<file path="src/rtl/multiplicador_suma.sv">
// multiplicador_suma: sequential shift-and-add reconstructor.
//   Computes dividendo = cociente * divisor + resto, one quotient bit per
//   clock, MSB first, then adds the remainder in a final cycle.
//   Latency: inicio sampled at edge T -> listo pulse and result after
//   edge T+N+1 (ocupado high for N+1 cycles).
// Optional macro: VERIFICA_RESTO_EN
//   When defined, error is registered on the final cycle as (resto >= divisor).
//   When undefined, error is tied low and no comparator exists.
// Ports:
//   clk        system clock, rising edge
//   rst        asynchronous active-high reset
//   inicio     start request, sampled only when idle
//   cociente   quotient operand  [N-1:0]
//   divisor    divisor operand   [N-1:0]
//   resto      remainder operand [N-1:0]
//   dividendo  reconstructed dividend [2N-1:0], registered
//   ocupado    operation in progress
//   listo      one-cycle completion pulse
//   error      invalid (resto, divisor) tuple flag
module multiplicador_suma #(
  parameter int unsigned N = 4
) (
  input  logic             clk,
  input  logic             rst,
  input  logic             inicio,
  input  logic [N-1:0]     cociente,
  input  logic [N-1:0]     divisor,
  input  logic [N-1:0]     resto,
  output logic [2*N-1:0]   dividendo,
  output logic             ocupado,
  output logic             listo,
  output logic             error
);

  localparam int unsigned W2 = 2 * N;
  localparam int unsigned CW = (N > 1) ? $clog2(N) : 1;

  typedef enum logic [1:0] {
    REPOSO = 2'd0,
    SUMA   = 2'd1,
    RESTO  = 2'd2
  } estado_t;

  estado_t         r_estado, w_estado_sig;
  logic [N-1:0]    r_q, w_q;
  logic [N-1:0]    r_d, w_d;
  logic [N-1:0]    r_r, w_r;
  logic [W2-1:0]   r_acc, w_acc;
  logic [CW-1:0]   r_cnt, w_cnt;
  logic [W2-1:0]   r_dividendo, w_dividendo;
  logic            r_ocupado, w_ocupado;
  logic            r_listo, w_listo;
  logic [W2-1:0]   w_sumando;
`ifdef VERIFICA_RESTO_EN
  logic            r_error, w_error;
`endif

  // Partial product for the current quotient bit (divisor zero-extended)
  assign w_sumando = r_q[r_cnt] ? {{N{1'b0}}, r_d} : '0;

  // State and datapath registers
  always_ff @(posedge clk or posedge rst) begin
    if (rst) begin
      r_estado    <= REPOSO;
      r_q         <= '0;
      r_d         <= '0;
      r_r         <= '0;
      r_acc       <= '0;
      r_cnt       <= '0;
      r_dividendo <= '0;
      r_ocupado   <= 1'b0;
      r_listo     <= 1'b0;
`ifdef VERIFICA_RESTO_EN
      r_error     <= 1'b0;
`endif
    end else begin
      r_estado    <= w_estado_sig;
      r_q         <= w_q;
      r_d         <= w_d;
      r_r         <= w_r;
      r_acc       <= w_acc;
      r_cnt       <= w_cnt;
      r_dividendo <= w_dividendo;
      r_ocupado   <= w_ocupado;
      r_listo     <= w_listo;
`ifdef VERIFICA_RESTO_EN
      r_error     <= w_error;
`endif
    end
  end

  // Next-state and next-register logic
  always_comb begin
    w_estado_sig = r_estado;
    w_q          = r_q;
    w_d          = r_d;
    w_r          = r_r;
    w_acc        = r_acc;
    w_cnt        = r_cnt;
    w_dividendo  = r_dividendo;
    w_ocupado    = r_ocupado;
    w_listo      = 1'b0;
`ifdef VERIFICA_RESTO_EN
    w_error      = r_error;
`endif

    case (r_estado)
      REPOSO: begin
        if (inicio) begin
          w_q          = cociente;
          w_d          = divisor;
          w_r          = resto;
          w_acc        = '0;
          w_cnt        = CW'(N - 1);
          w_ocupado    = 1'b1;
          w_estado_sig = SUMA;
        end
      end
      SUMA: begin
        w_acc = (r_acc << 1) + w_sumando;
        w_cnt = r_cnt - CW'(1);
        // Bit 0 consumed on this edge: remainder add comes next
        if (r_cnt == '0) begin
          w_estado_sig = RESTO;
        end
      end
      RESTO: begin
        w_dividendo  = r_acc + {{N{1'b0}}, r_r};
        w_listo      = 1'b1;
        w_ocupado    = 1'b0;
        w_estado_sig = REPOSO;
`ifdef VERIFICA_RESTO_EN
        w_error      = (r_r >= r_d);
`endif
      end
      default: begin
        w_estado_sig = REPOSO;
      end
    endcase
  end

  assign dividendo = r_dividendo;
  assign ocupado   = r_ocupado;
  assign listo     = r_listo;
`ifdef VERIFICA_RESTO_EN
  assign error     = r_error;
`else
  assign error     = 1'b0;
`endif

endmodule

</file>
<file path="config.mk">
export PLATFORM = ihp-sg13g2
export DESIGN_NAME = multiplicador_suma
export DESIGN_NICKNAME = d
export VERILOG_FILES = /design/src/rtl/multiplicador_suma.sv
export SDC_FILE = /design/constraint.sdc
export NUM_CORES = 1
export LEC_CHECK = 0
export BUFFER_PORTS_ARGS = -buffer_cell sg13g2_buf_1
export CAP_MARGIN = 10
export CORE_MARGIN = 22
export CORE_UTILIZATION = 52
export DETAILED_ROUTE_END_ITERATION = 16
export PLACE_DENSITY_LB_ADDON = 0.05
export SYNTH_ARGS = -nofsm -noshare
export SYNTH_HDL_FRONTEND = slang
export SYNTH_SLANG_ARGS = --single-unit
</file>
<file path="constraint.sdc">
create_clock -name clk -period 1.1 [get_ports clk]
set_clock_uncertainty 0.15 [all_clocks]
set_input_delay 0.165 -clock clk [delete_from_list [all_inputs] [get_ports clk]]
set_output_delay 0.165 -clock clk [all_outputs]
set_load 0.01 [all_outputs]
</file>
## Yosys cells after proc, flatten, opt, wreduce, memory -nomap -nowiden

Cells that the tools add are included.

- Input bits: 15
- Logic and storage cells: 38
- Flip-flop bits (word level): 34

- $add $sub $neg: 3
- Reductions and logical operators: 8
- Magnitude comparators: 1
- Eq/ne operators: 4
- Mux-type cells: 13

Operators with widths:

| kind | number |
|---|---|
| adder 8 x 4 -> 8 bit | 2 |
| case mux 8 bit (2 select lines) | 1 |
| two-way mux 8 bit | 1 |
| case mux 2 bit (2 select lines) | 2 |
| AND reduction 2 bit | 4 |
| two-way mux 2 bit | 3 |
| zero test 2 bit | 2 |
| two-way mux 4 bit | 1 |
| inequality test 2 bit (second input constant) | 2 |
| nonzero test 2 bit | 2 |
| < comparator 2 x 3 -> 1 bit (second input constant) | 1 |
| two-way mux 1 bit | 3 |
| binary-select mux 1 bit (select 2 bit) | 1 |
| equality test 2 x 1 -> 1 bit (second input constant) | 1 |
| equality test 2 bit (second input constant) | 1 |
| case mux 1 bit (2 select lines) | 1 |
| subtractor 2 x 1 -> 2 bit (second input constant) | 1 |

## Longest topological paths before layout

Gate-level depths: netlist of the first run.

- Depth after elaboration: 5
- Depth in mapped cells: 6
- Depth with buffers taken out: 5

## Worst setup path before layout of the first run

Ideal clock, no wire load.

- Path type: register to register
- Start point: register r_acc[1]
- End point: register r_acc[5]
- Required time: 0.830 ns
- Path slack: -0.052 ns
- Clock period less this slack: 1.152 ns
- Arrival: 0.882 ns
- Cell stages (with the launch flop): 7
- Library setup time: 0.120 ns
- Cell sequence: dfrbpq_1 buf_16 a22oi_1 o21ai_1 a21oi_2 or4_1 nand3_1

- Word-level cells in the longest chain between the ends: 2

RTL lines:

| what | line | text |
|---|---|---|
| start: declaration | 48 | `logic [W2-1:0] r_acc, w_acc;` |
| start signal: assignment | 81 | `r_acc <= w_acc;` |
| adder 8 x 4 -> 8 bit | 120 | `w_acc = (r_acc << 1) + w_sumando;` |
| case mux 8 bit (2 select lines) | 107 | `case (r_estado)` |

Every way passes these cells.
A chain may end at the register's enable or synchronous reset.

## Worst setup path after layout of the first run

- Start point: register r_acc[1]
- End point: register r_acc[6]

Same word-level chain as after synthesis.

==> impl_metrics.ini, run 1 <==
[timing]
period_minus_slack_ns = 1.16
period_share_pct = 106
slew_viol_final = 0
slew_headroom_pct = 91.6
drv_fanout = 0
rsz0062_at_grt = true
fin_setup_tns_ns = -0.420
fin_ws_ns = -0.0623
hold_viol = 0
worst_pin_slew_ns = 0.209
setup_viol = 10
fmax_mhz = 860

[final_layout]
drive_above_1_share_pct = 13.3
nNetsFinal = 295
layoutNonFillerInstCount = 285
syn2layout_area_growth_pct = 26.7
diodes = 0

[critical_path]
reg2reg_slack_ns = -0.06
critPathMaxFanout = 7
cp.arrival_ns = 1.12
cp-start-kind = register
timing.rr.start = r_acc[1]
worst_ep_required_time_ns = 1.05
end_kind = register
worstSetupPathType = reg -> reg
r2r-end = r_acc[6]
ff2ff_path_depth = 7

[power]
peakVddDrop_uv = 8550
powerDensity_nw_per_um2 = 1260
p_leak_nw = 140

[logic_synthesis]
synth-main-ff-cell = dfrbpq_1
seq_area_frac_synth_pct = 50.1
ys_warn_count = 1
synth.net_count = 210
netlist_instances = 195
synth_seq_cells = 34
synth_top_area_share_pct = 50.1
yosysMostFrequentCell = dfrbpq_1
netlist_area_sq_um = 3320
synthTopCellsByArea = dfrbpq_1 50%, nand2_1 7.2%, mux2_1 6.6%, o21ai_1 6.0%, xnor2_1 3.9%
synth_common_cells = 34 x dfrbpq_1, 33 x nand2_1, 22 x o21ai_1, 12 x mux2_1
yosys.area.top_type = dfrbpq_1
syn_avg_cell_area_sq_um = 17.0
yosysUniqueCellTypes = 28

[placement]
dp_cells = 251
numPortBuffers = 24
place_congestion = 0.503
hpwl_mm = 4.52

[die]
start_util_pct = 55.2
core_area_sq_um = 6020
rows = 20
tapCellCount = 0
fp.dieW_um = 124
ios = 26
die_h_um = 124
die-area_sq_um = 15400

[detailed_routing]
drcViolationCount = 0
drtPass1Iterations = 4
num_vias = 1609
post_drt_wl_per_cell_um = 20.6
drt_iter0_drc = 130
routed_via_density = 5.65
ant_nets = 0
routed_wirelength_mm = 5.88

[cts]
htreeDepth = 3
root_buffer = buf_4
clkTransAtPathRegs_ns = 0.04
clock_path_buffers = 2
clock_latency_ns = 0.22
cts.sinks = 34
cts_buffers = 9
tritoncts = done

[global_route]
antenna_found_initial = 0
grt_max_degree = 9
overflow = 0
grt_pass1_vias = 1590
grt_pass1_wl_mm = 9.86
grt_usage_pct = 5.72

[worst_hold_path]
hp-start = resto[0]
hold_class = in -> reg
hold_end = r_r[0]
hold_depth = 2

[flow_run]
maxCapViolations = 0

[outcome]
violations = setup timing
status = complete, but fails checks
cell type report:
class,instances,area [sq um]
timing repair buffer,84,789
sequential,34,1680
multi-input combinational,139,1500
clock buffer,10,138
fill,297,1810
clock inverter,6,32.7
tie,1,7.26
inverter,11,63.5
how the worst max path moves through the flow:
stage               startpoint            to  depth (start not counted)
global placement        r_r[1]  dividendo[6]                          6
CTS                   r_acc[1]      r_acc[6]                          7
finish                r_acc[1]      r_acc[6]                          7
global route          r_acc[1]  dividendo[5]                          7
detailed placement    r_acc[0]      r_acc[5]                          5
floorplan             r_cnt[0]      r_acc[7]                          4
sequential cells by signal, summed over array words and instances (netlist names), 2 cells and up:
| name | flops |
|---|---|
| dividendo | 8 |
| r_acc | 8 |
| r_d | 4 |
| r_q | 4 |
| r_r | 4 |
| r_cnt | 2 |
| r_estado | 2 |
cell usage in the layout, fill, tap and decap left out, types with 2 or more instances in the layout:
| master | netlist | final |
|---|---|---|
| nand4_1 | 3 | 3 |
| nor2_2 | 1 | 3 |
| a21oi_2 | 1 | 2 |
| buf_8 | 0 | 3 |
| dfrbpq_1 | 34 | 27 |
| xnor2_1 | 9 | 9 |
| inv_2 | 0 | 2 |
| or4_1 | 6 | 6 |
| a22oi_1 | 4 | 4 |
| a21oi_1 | 6 | 5 |
| mux2_1 | 12 | 12 |
| nor3_1 | 4 | 3 |
| and2_1 | 4 | 4 |
| nand2_1 | 33 | 32 |
| o21ai_1 | 22 | 22 |
| buf_1 | 5 | 63 |
| inv_1 | 11 | 15 |
| dlygate4sd3_1 | 0 | 11 |
| a21o_1 | 2 | 2 |
| dfrbpq_2 | 0 | 7 |
| buf_2 | 4 | 5 |
| buf_4 | 0 | 12 |
| a221oi_1 | 2 | 2 |
| nor2_1 | 11 | 9 |
| xor2_1 | 3 | 3 |
| nand3_1 | 10 | 10 |
what timing repair did:
action                     in CTS  in global routing
pin swaps                      11                  6
setup endpoints to repair      22                 27
setup buffers                   7                  0
hold buffers                   11                  0
hold endpoints to repair       11                  0
gates resized for setup         7                  7
logic make-up (layout without fill, tap and decap cells):
group,Yosys count,count (layout),synth area share (%)
compound gates,37,37,11.0
buf+inv,21,111,5.35
other cells,1,1,0.218
xor+xnor,12,12,5.24
simple gates,77,77,20.3
flops,34,34,50.1
mux,13,13,7.70
worst max-delay path, cell delays in order (launching register included):
cell	delay, ns
dfrbpq_2	0.22
a22oi_1	0.12
buf_1	0.11
nor3_2	0.08
a21oi_2	0.06
buf_1	0.10
or4_1	0.16
nand3_1	0.04
stage by stage:
stage | util, % | cell area [sq um] | power (mW) | worst slack (ns) | hold slack [ns]
6_report | 69.9 | 4210 | 5.32 | -0.0623 | 0.00276
5_1_grt | 69.9 | 4210 | 5.68 | -0.129 | 0.0126
4_1_cts | 69.5 | 4190 | 5.32 | -0.0408 | 0.0105
3_5_place_dp | 62.5 | 3760 | 4.56 | -0.0739 | 0.124
3_3_place_gp | 62.5 | 3760 | 4.47 | -0.0109 | 0.119
2_1_floorplan | - | 3330 | 3.97 | -0.00494 | 0.111
routing by layer:
metal   routed length, um  GRT usage, %  vias to the layer above
Metal1                  -             -                      870
Metal2               3320          16.0                      698
Metal4                260             0                        0
Metal3               2300          7.94                       41
Metal5                  0             0                        -
power breakdown:
part           total, mW  switching (mW)  internal [mW]
Combinational       1.98            1.02          0.955
Sequential          2.71           0.265           2.45
Clock              0.636           0.310          0.326
Total               5.32            1.59           3.73
Note: power is estimated with default switching activity, not from simulation.
==> inputs of run 2 (changes only) <==
--- a/config.mk
+++ b/config.mk
@@ -5,7 +5,7 @@
 export SDC_FILE = /design/constraint.sdc
 export NUM_CORES = 1
 export LEC_CHECK = 0
-export BUFFER_PORTS_ARGS = -buffer_cell sg13g2_buf_1
+export BUFFER_PORTS_ARGS = -buffer_cell sg13g2_buf_2
 export CAP_MARGIN = 10
 export CORE_MARGIN = 22
 export CORE_UTILIZATION = 52
==> run 2 against run 1 <==
  * The run ends with hold timing, setup timing unresolved
  * Clock power decreased by 3%
  * Register-to-register slack is essentially flat
  * Core utilization down 0.51 points
  * Worst setup slack improved by 0.011 ns
  * Sequential cell count stayed put
  * Final area shrank 0.73%
  * First-iteration DRC count decreased by 37%
  * Maximum frequency grew 0.99%
  * Via count up 0.12%
  * Die area is the same
  * Hold slack got worse by 0.0060 ns
  * Critical endpoint is now r_acc[5]
  * Largest cell class unchanged
  * Largest power group unchanged
==> impl_metrics.ini, run 2 (synthesis gave the netlist of run 1 again) <==
[cts]
clock_latency_ns = 0.22
cts_hold_buf = 12
htreeDepth = 3
cts.sinks = 34
tritoncts = done
cts_buffers = 9
root_buffer = buf_4
clock_path_buffers = 2
clkTransAtPathRegs_ns = 0.04

[timing]
fin_setup_tns_ns = -0.399
fin_ws_ns = -0.0509
rsz0062_at_grt = true
drv_fanout = 0
slew_headroom_pct = 91.2
hold_viol = 1
fmax_mhz = 869
slew_viol_final = 0
worst_pin_slew_ns = 0.222
setup_viol = 10
whs_ns = -0.00326
period_minus_slack_ns = 1.15
period_share_pct = 105

[placement]
dpl_cell_area_sq_um = 3740
numPortBuffers = 24
pre_cts_slack_ns = -0.0505
hpwl_mm = 4.39
place_congestion = 0.503
dp_cells = 250

[critical_path]
worstSetupPathType = reg -> reg
critPathMaxFanout = 8
cp-start-kind = register
cp.arrival_ns = 1.10
worst_ep_required_time_ns = 1.05
end_kind = register

[global_route]
grt_pass1_vias = 1573
antenna_found_initial = 0
overflow = 0
grt_usage_pct = 5.69
grt_max_degree = 9
grt_pass1_wl_mm = 9.67

[outcome]
violations = hold timing, setup timing
status = complete, but fails checks

[final_layout]
fin_area_sq_um = 4180
drive_above_1_share_pct = 22.1
nNetsFinal = 292
layout_common_cells = 36 x buf_1, 32 x buf_2, 29 x nand2_1
syn2layout_area_growth_pct = 25.8
final_common_cell = buf_1
diodes = 0
layoutNonFillerInstCount = 281

[die]
ios = 26
start_util_pct = 55.2
fp.dieW_um = 124
die_h_um = 124
die-area_sq_um = 15400
tapCellCount = 0
core_area_sq_um = 6020
rows = 20

[power]
powerDensity_nw_per_um2 = 1260
swShare_pct = 29.7
p_int_mw = 3.71
p_seq_share_pct = 51.7
pwr-share-clk_pct = 11.7
peakVddDrop_uv = 8130
power_frac_comb_pct = 36.6
p_leak_nw = 143
p_sw_mw = 1.57

[detailed_routing]
drcViolationCount = 0
num_vias = 1611
drt_iter0_drc = 82
drtPass1Iterations = 4
routed_via_density = 5.73
ant_nets = 0
post_drt_wl_per_cell_um = 21.1
routed_wirelength_mm = 5.93

[worst_hold_path]
hold_class = in -> reg

[flow_run]
maxCapViolations = 0
-- run 2: cell count changes in the layout (fill, tap and decap cells not counted), moves of 2 or more --
cell / change
buf_4: -2
buf_8: -3
nand2_2: +3
buf_1: -27
nand2_1: -3
buf_2: +27
-- run 2: critical path, cell delays in order, from the launching register on --
cell      delay [ns]
dfrbpq_2        0.23
a22oi_1         0.13
o21ai_1         0.14
a21oi_2         0.14
or4_1           0.19
nand3_1         0.05
-- run 2: cell type report --
| type | instances | area [sq um] |
|---|---|---|
| fillers | 284 | 1850 |
| clock inverters | 6 | 32.7 |
| tie cells | 1 | 7.26 |
| clock buffers | 9 | 131 |
| flip-flops and latches | 34 | 1680 |
| repair buffers | 81 | 762 |
| inverters | 11 | 63.5 |
| multi-input cells | 139 | 1500 |
-- run 2: worst paths after layout --
| kind | startpoint | end | slack (ns) | depth (start not counted) |
|---|---|---|---|---|
| max | r_acc[1] | r_acc[5] | -0.05 | 5 |
| min | inicio | ocupado | -0.003 | 3 |
| max reg2reg | r_acc[1] | r_acc[5] | -0.05 | 5 |
| min reg2reg | dividendo[2] | dividendo[2] | 0.13 | 2 |
| max in group asynchronous | rst | r_estado[0] | 0.43 | 3 |
| min in group asynchronous | rst | r_r[1] | 0.08 | 2 |
-- run 2: repair_timing --
| item | 4_1_cts | 5_1_grt |
|---|---|---|
| resized for setup | 8 | 10 |
| pin swaps | 11 | 11 |
| endpoints found under the hold margin | 12 | 1 |
| setup buffers | 5 | 1 |
| endpoints found under the setup margin | 20 | 27 |
| cloned | 0 | 0 |
-- run 2: through the flow --
| step | power, mW | util [%] |
|---|---|---|
| 6_report | 5.27 | 69.4 |
| 2_1_floorplan | 3.97 | - |
| 5_1_grt | 5.62 | 69.4 |
| 4_1_cts | 5.24 | 68.9 |
| 3_5_place_dp | 4.53 | 62.0 |
| 3_3_place_gp | 4.46 | 62.0 |
-- run 2: metal layers --
layer	up-vias	GRT usage [%]	wire, um
Metal2	707	15.2	3200
Metal5	-	0	0
Metal1	862	-	-
Metal3	42	8.31	2460
Metal4	0	0.183	266
-- run 2: power by group through the flow --
| stage | combinational, mW | clock, mW | sequential, mW |
|---|---|---|---|
| 2_1_floorplan | 1.29 | 0 | 2.67 |
| 3_3_place_gp | 1.75 | 0 | 2.71 |
| 3_5_place_dp | 1.80 | 0 | 2.73 |
| 4_1_cts | 1.88 | 0.637 | 2.72 |
| 5_1_grt | 2.14 | 0.692 | 2.78 |
| 6_report | 1.93 | 0.616 | 2.73 |
==> inputs of run 3 (changes only) <==
--- a/config.mk
+++ b/config.mk
@@ -7,7 +7,7 @@
 export LEC_CHECK = 0
 export BUFFER_PORTS_ARGS = -buffer_cell sg13g2_buf_2
 export CAP_MARGIN = 10
-export CORE_MARGIN = 22
+export CORE_MARGIN = 25
 export CORE_UTILIZATION = 52
 export DETAILED_ROUTE_END_ITERATION = 16
 export PLACE_DENSITY_LB_ADDON = 0.05
==> run 3 against run 2 <==
  * The flow finishes with violations (setup timing)
  * Total power grew 1.9%
  * First-iteration DRC count down 33%
  * Cell count increased by 2.5%
  * Register-to-register slack lost 0.03 ns
  * Clock power rose by 3.4%
  * Critical path depth stayed put
  * Global-route usage down 0.41 points
  * Critical path type unchanged
  * Highest routed layer unchanged
==> impl_metrics.ini, run 3 (synthesis gave the netlist of run 1 again) <==
[critical_path]
cp.arrival_ns = 1.13
cpPeakStageDelay_ns = 0.23
cpMaxStageDelayCell = dfrbpq_2
critPathMaxFanout = 8
timing.rr.start = r_acc[1]
crit_start = r_acc[1]
cp-start-kind = register
crit_buf_inv = 0
worstSetupPathType = reg -> reg
worst_ep_required_time_ns = 1.05
cp_top_family = compound AO/OA/AOI/OAI gates
end_kind = register
path_cells = a22oi_1 > o21ai_1 > a21oi_2 > or4_1 > nand3_1

[die]
core_area_sq_um = 5990
die_h_um = 130
start_util_pct = 55.5
fp.dieW_um = 130
die-area_sq_um = 16900
ios = 26
rows = 20
tapCellCount = 0

[placement]
hpwl_mm = 4.65
place_congestion = 0.463
numPortBuffers = 24

[final_layout]
diodes = 0
layout_common_cells = 46 x buf_1, 29 x nand2_1, 28 x dfrbpq_1
drive_above_1_share_pct = 19.8
syn2layout_area_growth_pct = 27.8
final_common_cell = buf_1
nNetsFinal = 298

[detailed_routing]
drt_iter0_drc = 55
metal3_length_mm = 2.64
post_drt_wl_per_cell_um = 21.4
drtPass1Iterations = 4
dr_wl_metal4_um = 111
drcViolationCount = 0
ant_nets = 0
routed_wirelength_mm = 6.16
metal2Wirelength_mm = 3.41
num_vias = 1655
routed_via_density = 5.75

[timing]
setup_viol = 10
slew_viol_final = 0
hold_viol = 0
fmax_mhz = 850
period_share_pct = 107
rsz0062_at_grt = true
worst_pin_slew_ns = 0.226
slew_headroom_pct = 91.0
drv_fanout = 0
fin_ws_ns = -0.0769
period_minus_slack_ns = 1.18
whs_ns = 0.0627

[power]
powerDensity_nw_per_um2 = 1270
p_total_mw = 5.37
p_leak_nw = 139
peakVddDrop_uv = 13400

[cts]
tritoncts = done
cts_buffers = 9
clkTransAtPathRegs_ns = 0.04
htreeDepth = 3
clock_path_buffers = 2
root_buffer = buf_4
clock_latency_ns = 0.22
cts.sinks = 34

[global_route]
overflow = 0
grt_pass1_wl_mm = 10.3
grt_max_degree = 9
antenna_found_initial = 0
grt_usage_pct = 5.28
grt_pass1_vias = 1692

[outcome]
violations = setup timing
status = complete, but fails checks

[worst_hold_path]
hold_class = in -> async

[flow_run]
maxCapViolations = 0
-- run 3: changes by cell type in the layout (fill, tap and decap cells not counted), sizes merged --
cell,delta
buf,+7
-- run 3: worst paths after layout --
kind,endpoint,slack (ns),depth (start not counted)
worst max-delay path,r_acc[5],-0.08,5
worst min-delay path,r_acc[0],0.06,2
worst max register to register,r_acc[5],-0.08,5
worst min register to register,dividendo[2],0.13,2
max in group asynchronous,r_acc[2],0.44,3
min in group clk,ocupado,0.08,4
-- run 3: report_power, final --
part	switching, mW	total (mW)	internal, mW
clock network	0.310	0.637	0.326
logic	1.03	2.02	0.985
registers	0.279	2.72	2.44
total	1.62	5.37	3.75
-- run 3: area by class of cell --
type	count	area, sq um
inverter	11	63.5
multi-input combinational	139	1500
fill	272	1740
clock inverter	6	32.7
tie	1	7.26
timing repair buffer	87	829
sequential	34	1680
clock buffer	10	138
-- run 3: what timing repair did --
action / CTS / global route
pin swaps: 10 / 9
hold buffers: 12 / 0
endpoints found under the hold margin: 12 / 0
resized for setup: 8 / 5
setup buffers: 3 / 4
setup endpoints to repair: 12 / 19
-- run 3: metal layers --
layer	track usage (%)	vias up	part of all wire [%]
Metal4	0	0	1.8
Metal1	-	877	-
Metal2	13.6	748	55
Metal3	8.11	30	43
Metal5	0	-	0
-- run 3: stage by stage --
stage | area (sq um) | utilization [%] | std cells | setup TNS [ns] | worst slack [ns]
5_1_grt | 4250 | 70.9 | 288 | -1.31 | -0.164
3_5_place_dp | 3810 | 63.6 | 255 | -0.397 | -0.0573
6_report | 4250 | 70.9 | 288 | -0.512 | -0.0769
2_1_floorplan | 3330 | - | 195 | -0.00494 | -0.00494
3_3_place_gp | 3810 | 63.6 | 255 | -0.0131 | -0.00343
4_1_cts | 4210 | 70.3 | 285 | -0.378 | -0.0679
